==> src/rtl/mul_arbiter.sv <==
// Round-robin arbiter sharing one sequential multiplier among NREQ requesters.
// Define MUL_ARBITER_TIMEOUT_EN to compile in the WAIT-state watchdog.
module mul_arbiter #(
    parameter int N           = 16,
    parameter int NREQ        = 4,
    parameter int TIMEOUT_CYC = 64
) (
    input  logic              clock,
    input  logic              reset,
    input  logic [NREQ-1:0]   req,
    input  logic [NREQ*N-1:0] mcand_in,
    input  logic [NREQ*N-1:0] mlier_in,
    output logic [NREQ-1:0]   gnt,
    output logic [NREQ-1:0]   done,
    output logic [2*N:0]      result,
    output logic              busy,
    output logic              mul_start,
    output logic [N-1:0]      mul_mcand,
    output logic [N-1:0]      mul_mlier,
    input  logic [2*N:0]      mul_prodt,
    input  logic              mul_valid,
    output logic              timeout_err
);

    localparam int PW = (NREQ > 1) ? $clog2(NREQ) : 1;

    typedef enum logic [1:0] {IDLE, ISSUE, WAIT, DONE} state_t;

    state_t        state;
    state_t        state_nx;
    logic [PW-1:0] ptr;
    logic [PW-1:0] sel;
    logic [PW-1:0] pick;
    logic          found;
    logic          cap;
    logic          expire;
    int            pick_off;

    always_comb begin
        int j;
        logic [PW-1:0] jj;
        j     = 0;
        jj    = '0;
        found = 1'b0;
        pick  = '0;
        for (int k = 0; k < NREQ; k++) begin
            j  = (int'(ptr) + k) % NREQ;
            jj = PW'(j);
            if (!found && req[jj]) begin
                found = 1'b1;
                pick  = jj;
            end
        end
    end

    assign pick_off = int'(pick) * N;

    // mul_start high means the multiplier is only now starting, so any
    // valid seen in that cycle belongs to an older operation.
    assign cap = (state == WAIT) && mul_valid && !mul_start;

`ifdef MUL_ARBITER_TIMEOUT_EN
    localparam int CW = $clog2(TIMEOUT_CYC + 1);

    logic [CW-1:0] wd_cnt;
    logic          wd_hit;

    assign expire = (state == WAIT) && !cap &&
                    (wd_cnt == CW'(TIMEOUT_CYC - 1));

    always_ff @(posedge clock or negedge reset) begin
        if (!reset) begin
            wd_cnt <= '0;
            wd_hit <= 1'b0;
        end else begin
            if (state == WAIT)
                wd_cnt <= wd_cnt + CW'(1);
            else
                wd_cnt <= '0;
            if (state == ISSUE)
                wd_hit <= 1'b0;
            else if (expire)
                wd_hit <= 1'b1;
        end
    end

    assign timeout_err = (state == DONE) && wd_hit;
`else
    assign expire      = 1'b0;
    assign timeout_err = 1'b0;
`endif

    always_comb begin
        state_nx = state;
        unique case (state)
            IDLE:    if (found) state_nx = ISSUE;
            ISSUE:   state_nx = WAIT;
            WAIT:    if (cap || expire) state_nx = DONE;
            DONE:    state_nx = IDLE;
            default: state_nx = IDLE;
        endcase
    end

    always_ff @(posedge clock or negedge reset) begin
        if (!reset) begin
            state     <= IDLE;
            ptr       <= '0;
            sel       <= '0;
            result    <= '0;
            mul_start <= 1'b0;
            mul_mcand <= '0;
            mul_mlier <= '0;
        end else begin
            state     <= state_nx;
            mul_start <= (state == ISSUE);
            if (state == IDLE && found) begin
                sel       <= pick;
                mul_mcand <= mcand_in[pick_off +: N];
                mul_mlier <= mlier_in[pick_off +: N];
            end
            if (cap)
                result <= mul_prodt;
            else if (expire)
                result <= '0;
            if (state == DONE)
                ptr <= (sel == PW'(NREQ - 1)) ? '0 : sel + PW'(1);
        end
    end

    assign gnt  = (state == ISSUE) ? (NREQ'(1) << sel) : '0;
    assign done = (state == DONE) ? (NREQ'(1) << sel) : '0;
    assign busy = (state != IDLE);

endmodule
==> config.mk <==
export PLATFORM = asap7
export DESIGN_NAME = mul_arbiter
export DESIGN_NICKNAME = d
export VERILOG_FILES = /design/src/rtl/mul_arbiter.sv
export SDC_FILE = /design/constraint.sdc
export NUM_CORES = 1
export LEC_CHECK = 0
export ABC_AREA = 1
export BUFFER_PORTS_ARGS = -buffer_cell BUFx4_ASAP7_75t_R
export CAP_MARGIN = 20
export CELL_PAD_IN_SITES_DETAIL_PLACEMENT = 0
export CELL_PAD_IN_SITES_GLOBAL_PLACEMENT = 1
export CORE_ASPECT_RATIO = 1.75
export CORE_MARGIN = 3
export CORE_UTILIZATION = 41
export CORNER = BC
export DETAILED_ROUTE_END_ITERATION = 6
export PLACE_DENSITY_LB_ADDON = 0.1
export SLEW_MARGIN = 30
export SYNTH_ARGS = -nofsm -noshare
export SYNTH_HDL_FRONTEND = slang
export SYNTH_SLANG_ARGS = --single-unit
==> constraint.sdc <==
# times in ps, capacitances in fF
create_clock -name clock -period 416 [get_ports clock]
set_input_delay 41.6 -clock clock [delete_from_list [all_inputs] [get_ports clock]]
set_output_delay 41.6 -clock clock [all_outputs]
set_load 10 [all_outputs]
Word-level counts from Yosys, hierarchy flattened
Index checks and enable logic that the tools add are counted.

Flip-flop bits (word level): 72. Input bits: 168. Output and inout bits: 76.

Shift-type cells: 3. Order comparisons: 4. Reduce and logical (&&, ||, !) cells: 13. Add/subtract/negate cells: 4. Equal/unequal tests: 6. Multiplexer cells: 23.

Operator list (number): 64-bit by 7-bit variable part select with 16-bit output (2); 33-bit 2-to-1 mux (1); 2-bit 2-to-1 mux (7); 2-bit by 3-bit < comparator with 1-bit output, second input constant (4); 1-bit binary-select mux with 2-bit select (4); 1-bit 2-to-1 mux (8); 4-bit 2-to-1 mux (2); 2-bit case mux with 4 select lines (1); 2-bit equality test, second input constant (3); 1-bit logical AND (6); 2-bit by 1-bit adder with 2-bit output, second input constant (2); 2-bit adder, second input constant (2); 1-bit zero test (4); 2-bit inequality test, second input constant (2); 1-bit by 2-bit << shifter with 4-bit output, first input constant (1); 2-bit by 1-bit equality test with 1-bit output, second input constant (1); 2-bit zero test (1); 2-bit AND reduction (1); 2-bit nonzero test (1).

Depth between registers and ports, before layout
Gate-level depths: netlist of run 1.

Depth after elaboration: 14. Depth in mapped cells: 14.

Worst setup path after synthesis of run 1
No wires, ideal clock.

Path type: register to register. From: register ptr[0]. To: register mul_mlier[1]. Data required time: 400.8 ps. Clock period less this slack: 254.0 ps. Stages on the path, launching flop included: 15. Setup time: 15.2 ps. Path slack: 162.0 ps. Arrival time: 238.8 ps. Buffers on the path: 3. Cells stage by stage: DFFASRHQNx1 -> BUFx6f -> INVx3 -> NAND2x1 -> NAND2x1 -> INVx1 -> NAND2x1 -> NOR2x2 -> NAND3x2 -> OAI21x1 -> BUFx3 -> BUFx3 -> NOR2x1 -> OAI21x1 -> OAI21x1.

Longest elaborated chain between the ends: 13.

Ends and longest elaborated chain: start: declaration (line 31) `logic [PW-1:0] ptr;`; start signal: assignment (line 126) `ptr <= (sel == PW'(NREQ - 1)) ? '0 : sel + PW'(1);`; branches (longest 13 deep; another with 2-bit by 1-bit adder with 2-bit output); end signal: assignment (line 119) `mul_mlier <= mlier_in[pick_off +: N];`; end: declaration (line 19) `output logic [N-1:0] mul_mlier,`.

Parallel ways; which one is timed is not known. The select of a mux whose other input is x is not followed. A chain may end at the register's enable or synchronous reset.

Worst setup path after layout of run 1
From: register ptr[0]. To: register mul_mlier[4].

The elaborated chain is that of the path after synthesis.

==> results.json, run 1 <==
{
  "dieWidth_um": 16.8,
  "irDropWorstVdd_uv": 12500,
  "dieArea_um2": 421,
  "viasPerCell": 5.82,
  "reg2reg_depth": 11,
  "syn_area_um2": 84.4,
  "crit_fanout": 64,
  "vias": 6741,
  "arrival_ps": 393,
  "finalCritPeriodShare": 0.864,
  "grt_pass1_wl_um": 3840,
  "cts.clk_slew.worst_paths_ps": 20,
  "finalNonFillerCells": 1158,
  "cts_buffers": 9,
  "clock_path_buffers": 2,
  "portBuffers": 242,
  "min_path_type": "input port to asynchronous set/reset pin",
  "ctsResizeCount": 0,
  "cts_setup_buffers": 0,
  "postRouteAntennaNets": 0,
  "htree_levels": 3,
  "synth_top_area_frac": 0.323,
  "path_class": "register to register",
  "drt_iter0_markers": 122,
  "max-slew-margin-rel": 0.365,
  "drive_above_1_share": 0.310,
  "first_global_vias": 6536,
  "pin_count": 244,
  "r2r_setup_slack_ps": 57,
  "nets": 1183,
  "utilization": 0.575,
  "synthTopCellsByArea": "DFFASRHQNx1, OAI21x1, INVx1",
  "fin_skew_ps": 3.63,
  "period_minus_slack_ps": 359,
  "tritoncts": "built",
  "p_int_w": 0.00151,
  "die_h_um": 25.0,
  "pwr-share-seq": 0.167,
  "tightestPinTransition_ps": 203,
  "cp-start-kind": "register",
  "ys_ff_latch": 72,
  "max_cap_viol_count": 0,
  "drtPass1Iterations": 4,
  "p_switching_w": 0.00184,
  "combinationalPowerShare": 0.774,
  "clk_latency_ps": 49,
  "clkPwrFrac": 0.059,
  "dpl.cell_count": 1140,
  "cts_root_buffer": "BUFx4",
  "wirelength_um": 2600,
  "synth.avg_cell_area_um2": 0.116,
  "ys_types": 28,
  "p_sw_frac": 0.549,
  "grt-ovfl-total": 0,
  "grt_max_degree": 73,
  "drc_errors": 0,
  "placeableCoreArea_um2": 201,
  "syn_inst": 727,
  "finalWorstSetupSlack_ps": 56.6,
  "setup_viol": 0,
  "n_antenna_cell": 0,
  "yosys.area.top_type": "DFFASRHQNx1",
  "hold_buffers": 0,
  "crit_required_ps": 450,
  "initial_utilization": 0.420,
  "hold_viol_final": 0,
  "fill_cells": 1218,
  "gp_congestion": 0.573,
  "rows": 69,
  "dp_slack_ps": 93.1,
  "p_leak_nw": 60.2,
  "yosysWarnings": 1,
  "wl_per_cell_um": 2.25,
  "r2r-start": "ptr[0]",
  "setup_tns_ps": 0,
  "maxSlewViolCount": 0,
  "rsz0062_at_grt": "no",
  "cts_sinks": 72,
  "area_growth_pct": 36.9,
  "powerDensity_nw_per_um2": 28900,
  "run_status": "finished, final reports clean",
  "track_usage": 0.0743,
  "hpwl_um": 2100,
  "fmax_mhz": 2780,
  "r2r_end": "mul_mlier[4]",
  "endpoint_kind": "register",
  "ys_seq_area_frac": 0.323
}
worst max-delay path, cell delays in order (launching register included):
cell         delay (ps)
DFFASRHQNx1          71
BUFx3                33
NAND2x1              18
NAND2x1              14
NOR2x1               20
OAI21x1              12
NOR2x1               10
AOI21x1              10
NAND2x2              14
BUFx6f               23
NOR3x1               40
OAI21x1              15
synthesized netlist by cell type (all sizes together):
cell type,number
NAND2,81
AND2,5
XOR2,1
OR4,1
NOR3,32
DFFASRHQN,72
BUF,47
AO21,35
AND3,8
TIELO,1
OA21,33
AO221,1
XNOR2,1
AOI21,37
NAND3,2
TIEHI,1
NOR2,86
AO31,1
OAI21,103
INV,179
power by group through the flow:
stage / Clock [W] / Combinational (W) / Sequential, W
after floorplan: 0 / 0.00218 / 0.000548
after global placement: 0 / 0.00256 / 0.000566
after detailed placement: 0 / 0.00257 / 0.000567
after CTS: 0.000200 / 0.00258 / 0.000559
after global routing: 0.000207 / 0.00270 / 0.000568
final: 0.000196 / 0.00259 / 0.000559
cell usage in the layout (no fill, tap or decap), drive strengths merged, types with 32 or more instances in the layout:
master / Yosys / layout
BUF: 47 / 264
NOR2: 86 / 86
NAND2: 81 / 81
NOR3: 32 / 32
DFFASRHQN: 72 / 72
AOI21: 37 / 37
TIEHI: 1 / 72
OA21: 33 / 33
AO21: 35 / 35
INV: 179 / 184
OAI21: 103 / 103
through the flow:
stage,area [µm²],power [W],hold WS [ps]
6_report,116,0.00334,0.701
5_1_grt,116,0.00347,6.83
4_1_cts,115,0.00334,8.25
3_5_place_dp,113,0.00314,46.8
3_3_place_gp,113,0.00313,46.6
2_1_floorplan,87.5,0.00273,24.7
worst max-delay path by stage:
| stage | from | depth (start not counted) | endpoint |
|---|---|---|---|
| final | ptr[0] | 11 | mul_mlier[4] |
| after global routing | ptr[0] | 11 | mul_mlier[4] |
| after CTS | ptr[0] | 12 | mul_mlier[5] |
| after detailed placement | ptr[0] | 12 | mul_mlier[5] |
| after global placement | ptr[0] | 12 | mul_mlier[5] |
| after floorplan | ptr[0] | 14 | mul_mlier[1] |
per-layer routing:
| metal | track usage | up-vias | share of wire | wire length, µm |
|---|---|---|---|---|
| M1 | - | 2713 | - | - |
| M2 | 0.134 | 3493 | 0.32 | 824 |
| M3 | 0.121 | 418 | 0.38 | 1000 |
| M4 | 0.0718 | 117 | 0.20 | 519 |
| M5 | 0.0462 | 0 | 0.099 | 258 |
| M6 | 0 | 0 | 0 | 0 |
| M7 | 0 | - | 0 | 0 |
flip-flops by register name, indices dropped and copies added, names as in the netlist:
signal     cells
result        33
state          2
mul_start      1
ptr            2
sel            2
mul_mlier     16
mul_mcand     16
final cells by class:
| type | count | area (µm²) | share of cell area |
|---|---|---|---|
| multi-input combinational | 427 | 45.1 | 0.390 |
| clock buffer | 11 | 1.39 | 0.0120 |
| tap | 138 | 4.02 | 0.0348 |
| tie | 73 | 3.19 | 0.0276 |
| sequential | 72 | 27.3 | 0.236 |
| inverter | 179 | 7.87 | 0.0681 |
| timing repair buffer | 253 | 26.3 | 0.228 |
| clock inverter | 5 | 0.437 | 0.00378 |
cell families (layout without fill, tap and decap cells):
group / count (synthesis) / count (layout) / share of synthesized area
xor+xnor: 2 / 2 / 0.00397
simple gates: 215 / 215 / 0.255
flops: 72 / 72 / 0.323
compound gates: 210 / 210 / 0.274
buf+inv: 226 / 448 / 0.142
other cells: 2 / 73 / 0.00104
Note: power is estimated with default switching activity, not from simulation.
==> inputs of run 2 (changes only) <==
--- a/config.mk
+++ b/config.mk
@@ -9,10 +9,10 @@
 export BUFFER_PORTS_ARGS = -buffer_cell BUFx4_ASAP7_75t_R
 export CAP_MARGIN = 20
 export CELL_PAD_IN_SITES_DETAIL_PLACEMENT = 0
-export CELL_PAD_IN_SITES_GLOBAL_PLACEMENT = 1
+export CELL_PAD_IN_SITES_GLOBAL_PLACEMENT = 2
 export CORE_ASPECT_RATIO = 1.75
 export CORE_MARGIN = 3
-export CORE_UTILIZATION = 41
+export CORE_UTILIZATION = 33
 export CORNER = BC
 export DETAILED_ROUTE_END_ITERATION = 6
 export PLACE_DENSITY_LB_ADDON = 0.1
==> results.json, run 2 (synthesized netlist as in run 1, its figures left out) <==
{
  "hpwl_um": 2260,
  "path_cells": "BUFx3 > NAND2x1 > INVx1 > NOR2x1 > NAND2x1 > NOR2x2 > NAND3x2 > OAI21x1 > BUFx6f > NOR2x1 > NOR3x1 > OAI21x1",
  "final_common_cell": "BUFx4",
  "hold_buffers": 0,
  "p_int_w": 0.00148,
  "min_path_type": "input port to asynchronous set/reset pin",
  "path_class": "register to register",
  "rsz0062_at_grt": "no",
  "gp_congestion": 0.542,
  "placed_cell_area_um2": 114,
  "powerDensity_nw_per_um2": 28700,
  "irDropWorstVdd_uv": 9660,
  "top_register": "result",
  "postRouteAntennaNets": 0,
  "htree_levels": 3,
  "crit_required_ps": 452,
  "grt_pass1_wl_um": 4120,
  "grt_max_degree": 73,
  "critPathSlowestCell": "DFFASRHQNx1",
  "drt_iter0_markers": 45,
  "drtPass1Iterations": 3,
  "finalCritPeriodShare": 0.817,
  "ctsResizeCount": 0,
  "p_switching_w": 0.00185,
  "arrival_ps": 376,
  "worst_path_largest_cell_delay_ps": 61,
  "cp-start-kind": "register",
  "max_cap_viol_count": 0,
  "combinationalPowerShare": 0.771,
  "cts_buffers": 9,
  "endpoint_kind": "register",
  "setup_tns_ps": 0,
  "clk_latency_ps": 49,
  "cts_root_buffer": "BUFx4",
  "drc_errors": 0,
  "initial_utilization": 0.337,
  "grt-ovfl-total": 0,
  "cts_setup_buffers": 0,
  "cts_sinks": 72,
  "p_leak_nw": 59.6,
  "wl_per_cell_um": 2.43,
  "portBuffers": 242,
  "first_global_vias": 6568,
  "setup_viol": 0,
  "viasPerCell": 5.85,
  "dieArea_um2": 491,
  "nets": 1184,
  "tightestPinTransition_ps": 184,
  "hold_viol_final": 0,
  "n_antenna_cell": 0,
  "tritoncts": "built",
  "final_cell_area_um2": 116,
  "cts.clk_slew.worst_paths_ps": 18,
  "rows": 77,
  "max-slew-margin-rel": 0.425,
  "track_usage": 0.0701,
  "p_sw_frac": 0.555,
  "area_growth_pct": 37.3,
  "layout_common_cells": "BUFx4, INVx1, OAI21x1, NOR2x1, NAND2x1",
  "pin_count": 244,
  "clock_path_buffers": 2,
  "fill_cells": 1437,
  "pwr-share-seq": 0.168,
  "fin_skew_ps": 2.75,
  "placeableCoreArea_um2": 250,
  "fmax_mhz": 2940,
  "top_regs": "result x33, mul_mcand x16, mul_mlier x16",
  "run_status": "finished, final reports clean",
  "period_minus_slack_ps": 340,
  "crit_fanout": 34,
  "dieWidth_um": 18.1,
  "drive_above_1_share": 0.310,
  "maxSlewViolCount": 0,
  "clkPwrFrac": 0.062,
  "die_h_um": 27.2,
  "largest_reg_flops": 33,
  "wirelength_um": 2850,
  "vias": 6876
}
-- run 2: worst max-delay path, delay by kind of cell, from the launching register on --
kind | cells | cell delay [ps]
flops | 1 | 61
compound gates | 2 | 46
buf+inv | 3 | 76
simple gates | 7 | 107
-- run 2: stage by stage --
stage,setup slack (ps),total power [W],hold slack (ps),cells,util
after global placement,96.1,0.00315,46.4,1159,0.456
final,76.1,0.00333,5.69,1175,0.463
after global routing,67.2,0.00348,0.661,1175,0.463
after floorplan,162,0.00273,24.7,798,-
after CTS,91.3,0.00336,6.09,1175,0.463
after detailed placement,93.9,0.00315,46.6,1159,0.456
-- run 2: final timing paths --
path | start | to | slack (ps) | depth (start not counted)
setup / recovery | ptr[0] | mul_mlier[14] | 76 | 12
hold / removal | reset | result[29] | 6 | 1
setup reg to reg | ptr[0] | mul_mlier[14] | 76 | 12
hold reg to reg | mul_mlier[14] | mul_mlier[14] | 46 | 2
max in group asynchronous | reset | mul_mlier[12] | 354 | 1
min in group clock | mul_prodt[29] | result[29] | 10 | 2
-- run 2: power groups by stage --
stage          Sequential [W]  Combinational, W  Clock, W
2_1_floorplan        0.000548           0.00218         0
3_3_place_gp         0.000566           0.00258         0
3_5_place_dp         0.000567           0.00259         0
4_1_cts              0.000559           0.00259  0.000211
5_1_grt              0.000567           0.00269  0.000222
6_report             0.000557           0.00256  0.000205
-- run 2: routing by layer --
metal  part of all wire  GRT usage  vias up  wire [µm]
M2                 0.36      0.138     3636       1020
M7                    0          0        -          0
M6                    0          0        0          0
M3                 0.37      0.111      404       1070
M4                 0.17     0.0607      119        498
M1                    -          -     2715          -
M5                0.092     0.0424        2        263
-- run 2: final cells by class --
class / instances / area, µm² / share of cell area
Clock inverter: 3 / 0.262 / 0.00226
Sequential cell: 72 / 27.3 / 0.235
Multi-Input combinational cell: 427 / 45.1 / 0.389
Timing Repair Buffer: 254 / 26.1 / 0.225
Tap cell: 154 / 4.49 / 0.0387
Tie cell: 73 / 3.19 / 0.0275
Inverter: 179 / 7.87 / 0.0679
Clock buffer: 13 / 1.63 / 0.0141
==> inputs of run 3 (changes only) <==
--- a/config.mk
+++ b/config.mk
@@ -12,7 +12,7 @@
 export CELL_PAD_IN_SITES_GLOBAL_PLACEMENT = 2
 export CORE_ASPECT_RATIO = 1.75
 export CORE_MARGIN = 3
-export CORE_UTILIZATION = 33
+export CORE_UTILIZATION = 31
 export CORNER = BC
 export DETAILED_ROUTE_END_ITERATION = 6
 export PLACE_DENSITY_LB_ADDON = 0.1
==> constraint.sdc (replaced) <==
# times in ps, capacitances in fF
create_clock -name clock -period 340 [get_ports clock]
set_input_delay 34 -clock clock [delete_from_list [all_inputs] [get_ports clock]]
set_output_delay 34 -clock clock [all_outputs]
set_load 10 [all_outputs]
==> results.json, run 3 (synthesized netlist as in run 1, its figures left out) <==
{
  "critPathSlowestCell": "DFFASRHQNx1",
  "r2r-start": "ptr[0]",
  "max_cap_viol_count": 0,
  "largest_reg_flops": 33,
  "area_growth_pct": 39.5,
  "rsz0062_at_grt": "no",
  "cts.clk_slew.worst_paths_ps": 13,
  "htree_levels": 3,
  "clk_latency_ps": 42,
  "crit_fanout": 50,
  "arrival_ps": 355,
  "p_leak_nw": 61.1,
  "ctsResizeCount": 0,
  "min_path_type": "input port to asynchronous set/reset pin",
  "p_int_w": 0.00192,
  "cts_root_buffer": "BUFx8",
  "cts_setup_buffers": 0,
  "finalNonFillerCells": 1188,
  "final_common_cell": "BUFx4",
  "fmax_mhz": 3060,
  "cts_sinks": 72,
  "period_minus_slack_ps": 327,
  "tritoncts": "built",
  "crit_required_ps": 368,
  "wirelength_um": 2920,
  "path_class": "register to register",
  "r2r_setup_slack_ps": 13,
  "tightestPinTransition_ps": 174,
  "nets": 1193,
  "grt-ovfl-total": 0,
  "rows": 79,
  "drt_iter0_markers": 128,
  "path_cells": "INVx3 > NAND2x1 > NAND2x1 > INVx1 > NAND2x1 > NOR2x2 > NAND3x2 > OAI21x1 > BUFx6f > NOR2x1 > NOR3x1 > OAI21x1",
  "clock_path_buffers": 2,
  "reg2reg_depth": 12,
  "maxSlewViolCount": 0,
  "dieWidth_um": 18.5,
  "hold_viol_final": 0,
  "portBuffers": 242,
  "powerDensity_nw_per_um2": 35700,
  "irDropWorstVdd_uv": 9420,
  "wl_per_cell_um": 2.46,
  "setup_viol": 0,
  "placeableCoreArea_um2": 265,
  "vias": 6767,
  "combinationalPowerShare": 0.763,
  "grt_max_degree": 73,
  "die_h_um": 27.8,
  "top_regs": "result x33, mul_mcand x16, mul_mlier x16",
  "cpMostUsedCell": "NAND2x1",
  "setup_tns_ps": 0,
  "finalCritPeriodShare": 0.962,
  "top_register": "result",
  "drtPass1Iterations": 4,
  "grt_pass1_wl_um": 4230,
  "cts_buffers": 9,
  "initial_utilization": 0.319,
  "n_antenna_cell": 0,
  "drive_above_1_share": 0.317,
  "layout_common_cells": "BUFx4, INVx1, OAI21x1, NOR2x1, NAND2x1",
  "viasPerCell": 5.70,
  "gp_congestion": 0.534,
  "endpoint_kind": "register",
  "first_global_vias": 6696,
  "run_status": "finished, final reports clean",
  "p_sw_frac": 0.544,
  "postRouteAntennaNets": 0,
  "pwr-share-seq": 0.163,
  "track_usage": 0.0689,
  "r2r_end": "mul_mlier[13]",
  "hold_buffers": 0,
  "dpl.cell_count": 1172,
  "drc_errors": 0,
  "hpwl_um": 2350,
  "max-slew-margin-rel": 0.455,
  "fin_skew_ps": 2.43,
  "pin_count": 244,
  "worst_path_largest_cell_delay_ps": 72,
  "dieArea_um2": 514,
  "p_switching_w": 0.00229,
  "clkPwrFrac": 0.074,
  "cp-start-kind": "register"
}
==> run 3: cell types whose count changed in the layout (fill, tap and decap cells not counted), sizes merged <==
cell and change:
BUF +9
==> run 3: worst max-delay path, delay by kind of cell (launching register included) <==
family | cells | cell delay (ps)
DFF | 1 | 72
AOI/OAI and AO/OA | 2 | 31
buffers and inverters | 3 | 64
and+or+nand+nor | 7 | 122
==> run 3: area by class of cell <==
type / count / area (µm²)
timing repair buffer: 263 / 27.1
fill: 1509 / 147
multi-input combinational: 427 / 45.1
tap: 158 / 4.61
tie: 73 / 3.19
sequential: 72 / 27.3
inverter: 179 / 7.87
clock buffer: 13 / 2.33
clock inverter: 3 / 0.262
==> run 3: worst max-delay path by stage <==
stage | from | end | slack (ps) | cells past startpoint
after floorplan | ptr[0] | mul_mlier[1] | 86 | 14
after global placement | ptr[0] | mul_mlier[13] | 21 | 12
after detailed placement | ptr[0] | mul_mcand[1] | 17 | 12
after CTS | ptr[0] | mul_mcand[1] | 15 | 12
after global routing | ptr[0] | mul_mlier[13] | 2 | 12
final | ptr[0] | mul_mlier[13] | 13 | 12
==> run 3: per-layer routing <==
layer | vias up | GRT usage | wire length [µm]
M1 | 2734 | - | -
M2 | 3529 | 0.128 | 994
M3 | 396 | 0.115 | 1160
M4 | 106 | 0.0579 | 467
M5 | 2 | 0.0449 | 294
M6 | 0 | 0 | 0
M7 | - | 0 | 0
==> run 3: power groups by stage <==
stage / clock network (W) / registers (W) / logic, W
after floorplan: 0 / 0.000670 / 0.00267
after global placement: 0 / 0.000694 / 0.00324
after detailed placement: 0 / 0.000696 / 0.00324
after CTS: 0.000320 / 0.000688 / 0.00325
after global routing: 0.000331 / 0.000699 / 0.00337
final: 0.000312 / 0.000687 / 0.00321
==> run 3: through the flow <==
step	total power, W	utilization	worst slack [ps]	hold slack, ps	instance area, µm²
floorplan	0.00334	-	86.0	17.1	87.5
global placement	0.00394	0.435	21.0	46.4	115
detailed placement	0.00394	0.435	17.0	46.4	115
CTS	0.00426	0.445	15.2	7.62	118
global route	0.00439	0.445	1.92	7.40	118
finish	0.00421	0.445	12.9	6.71	118
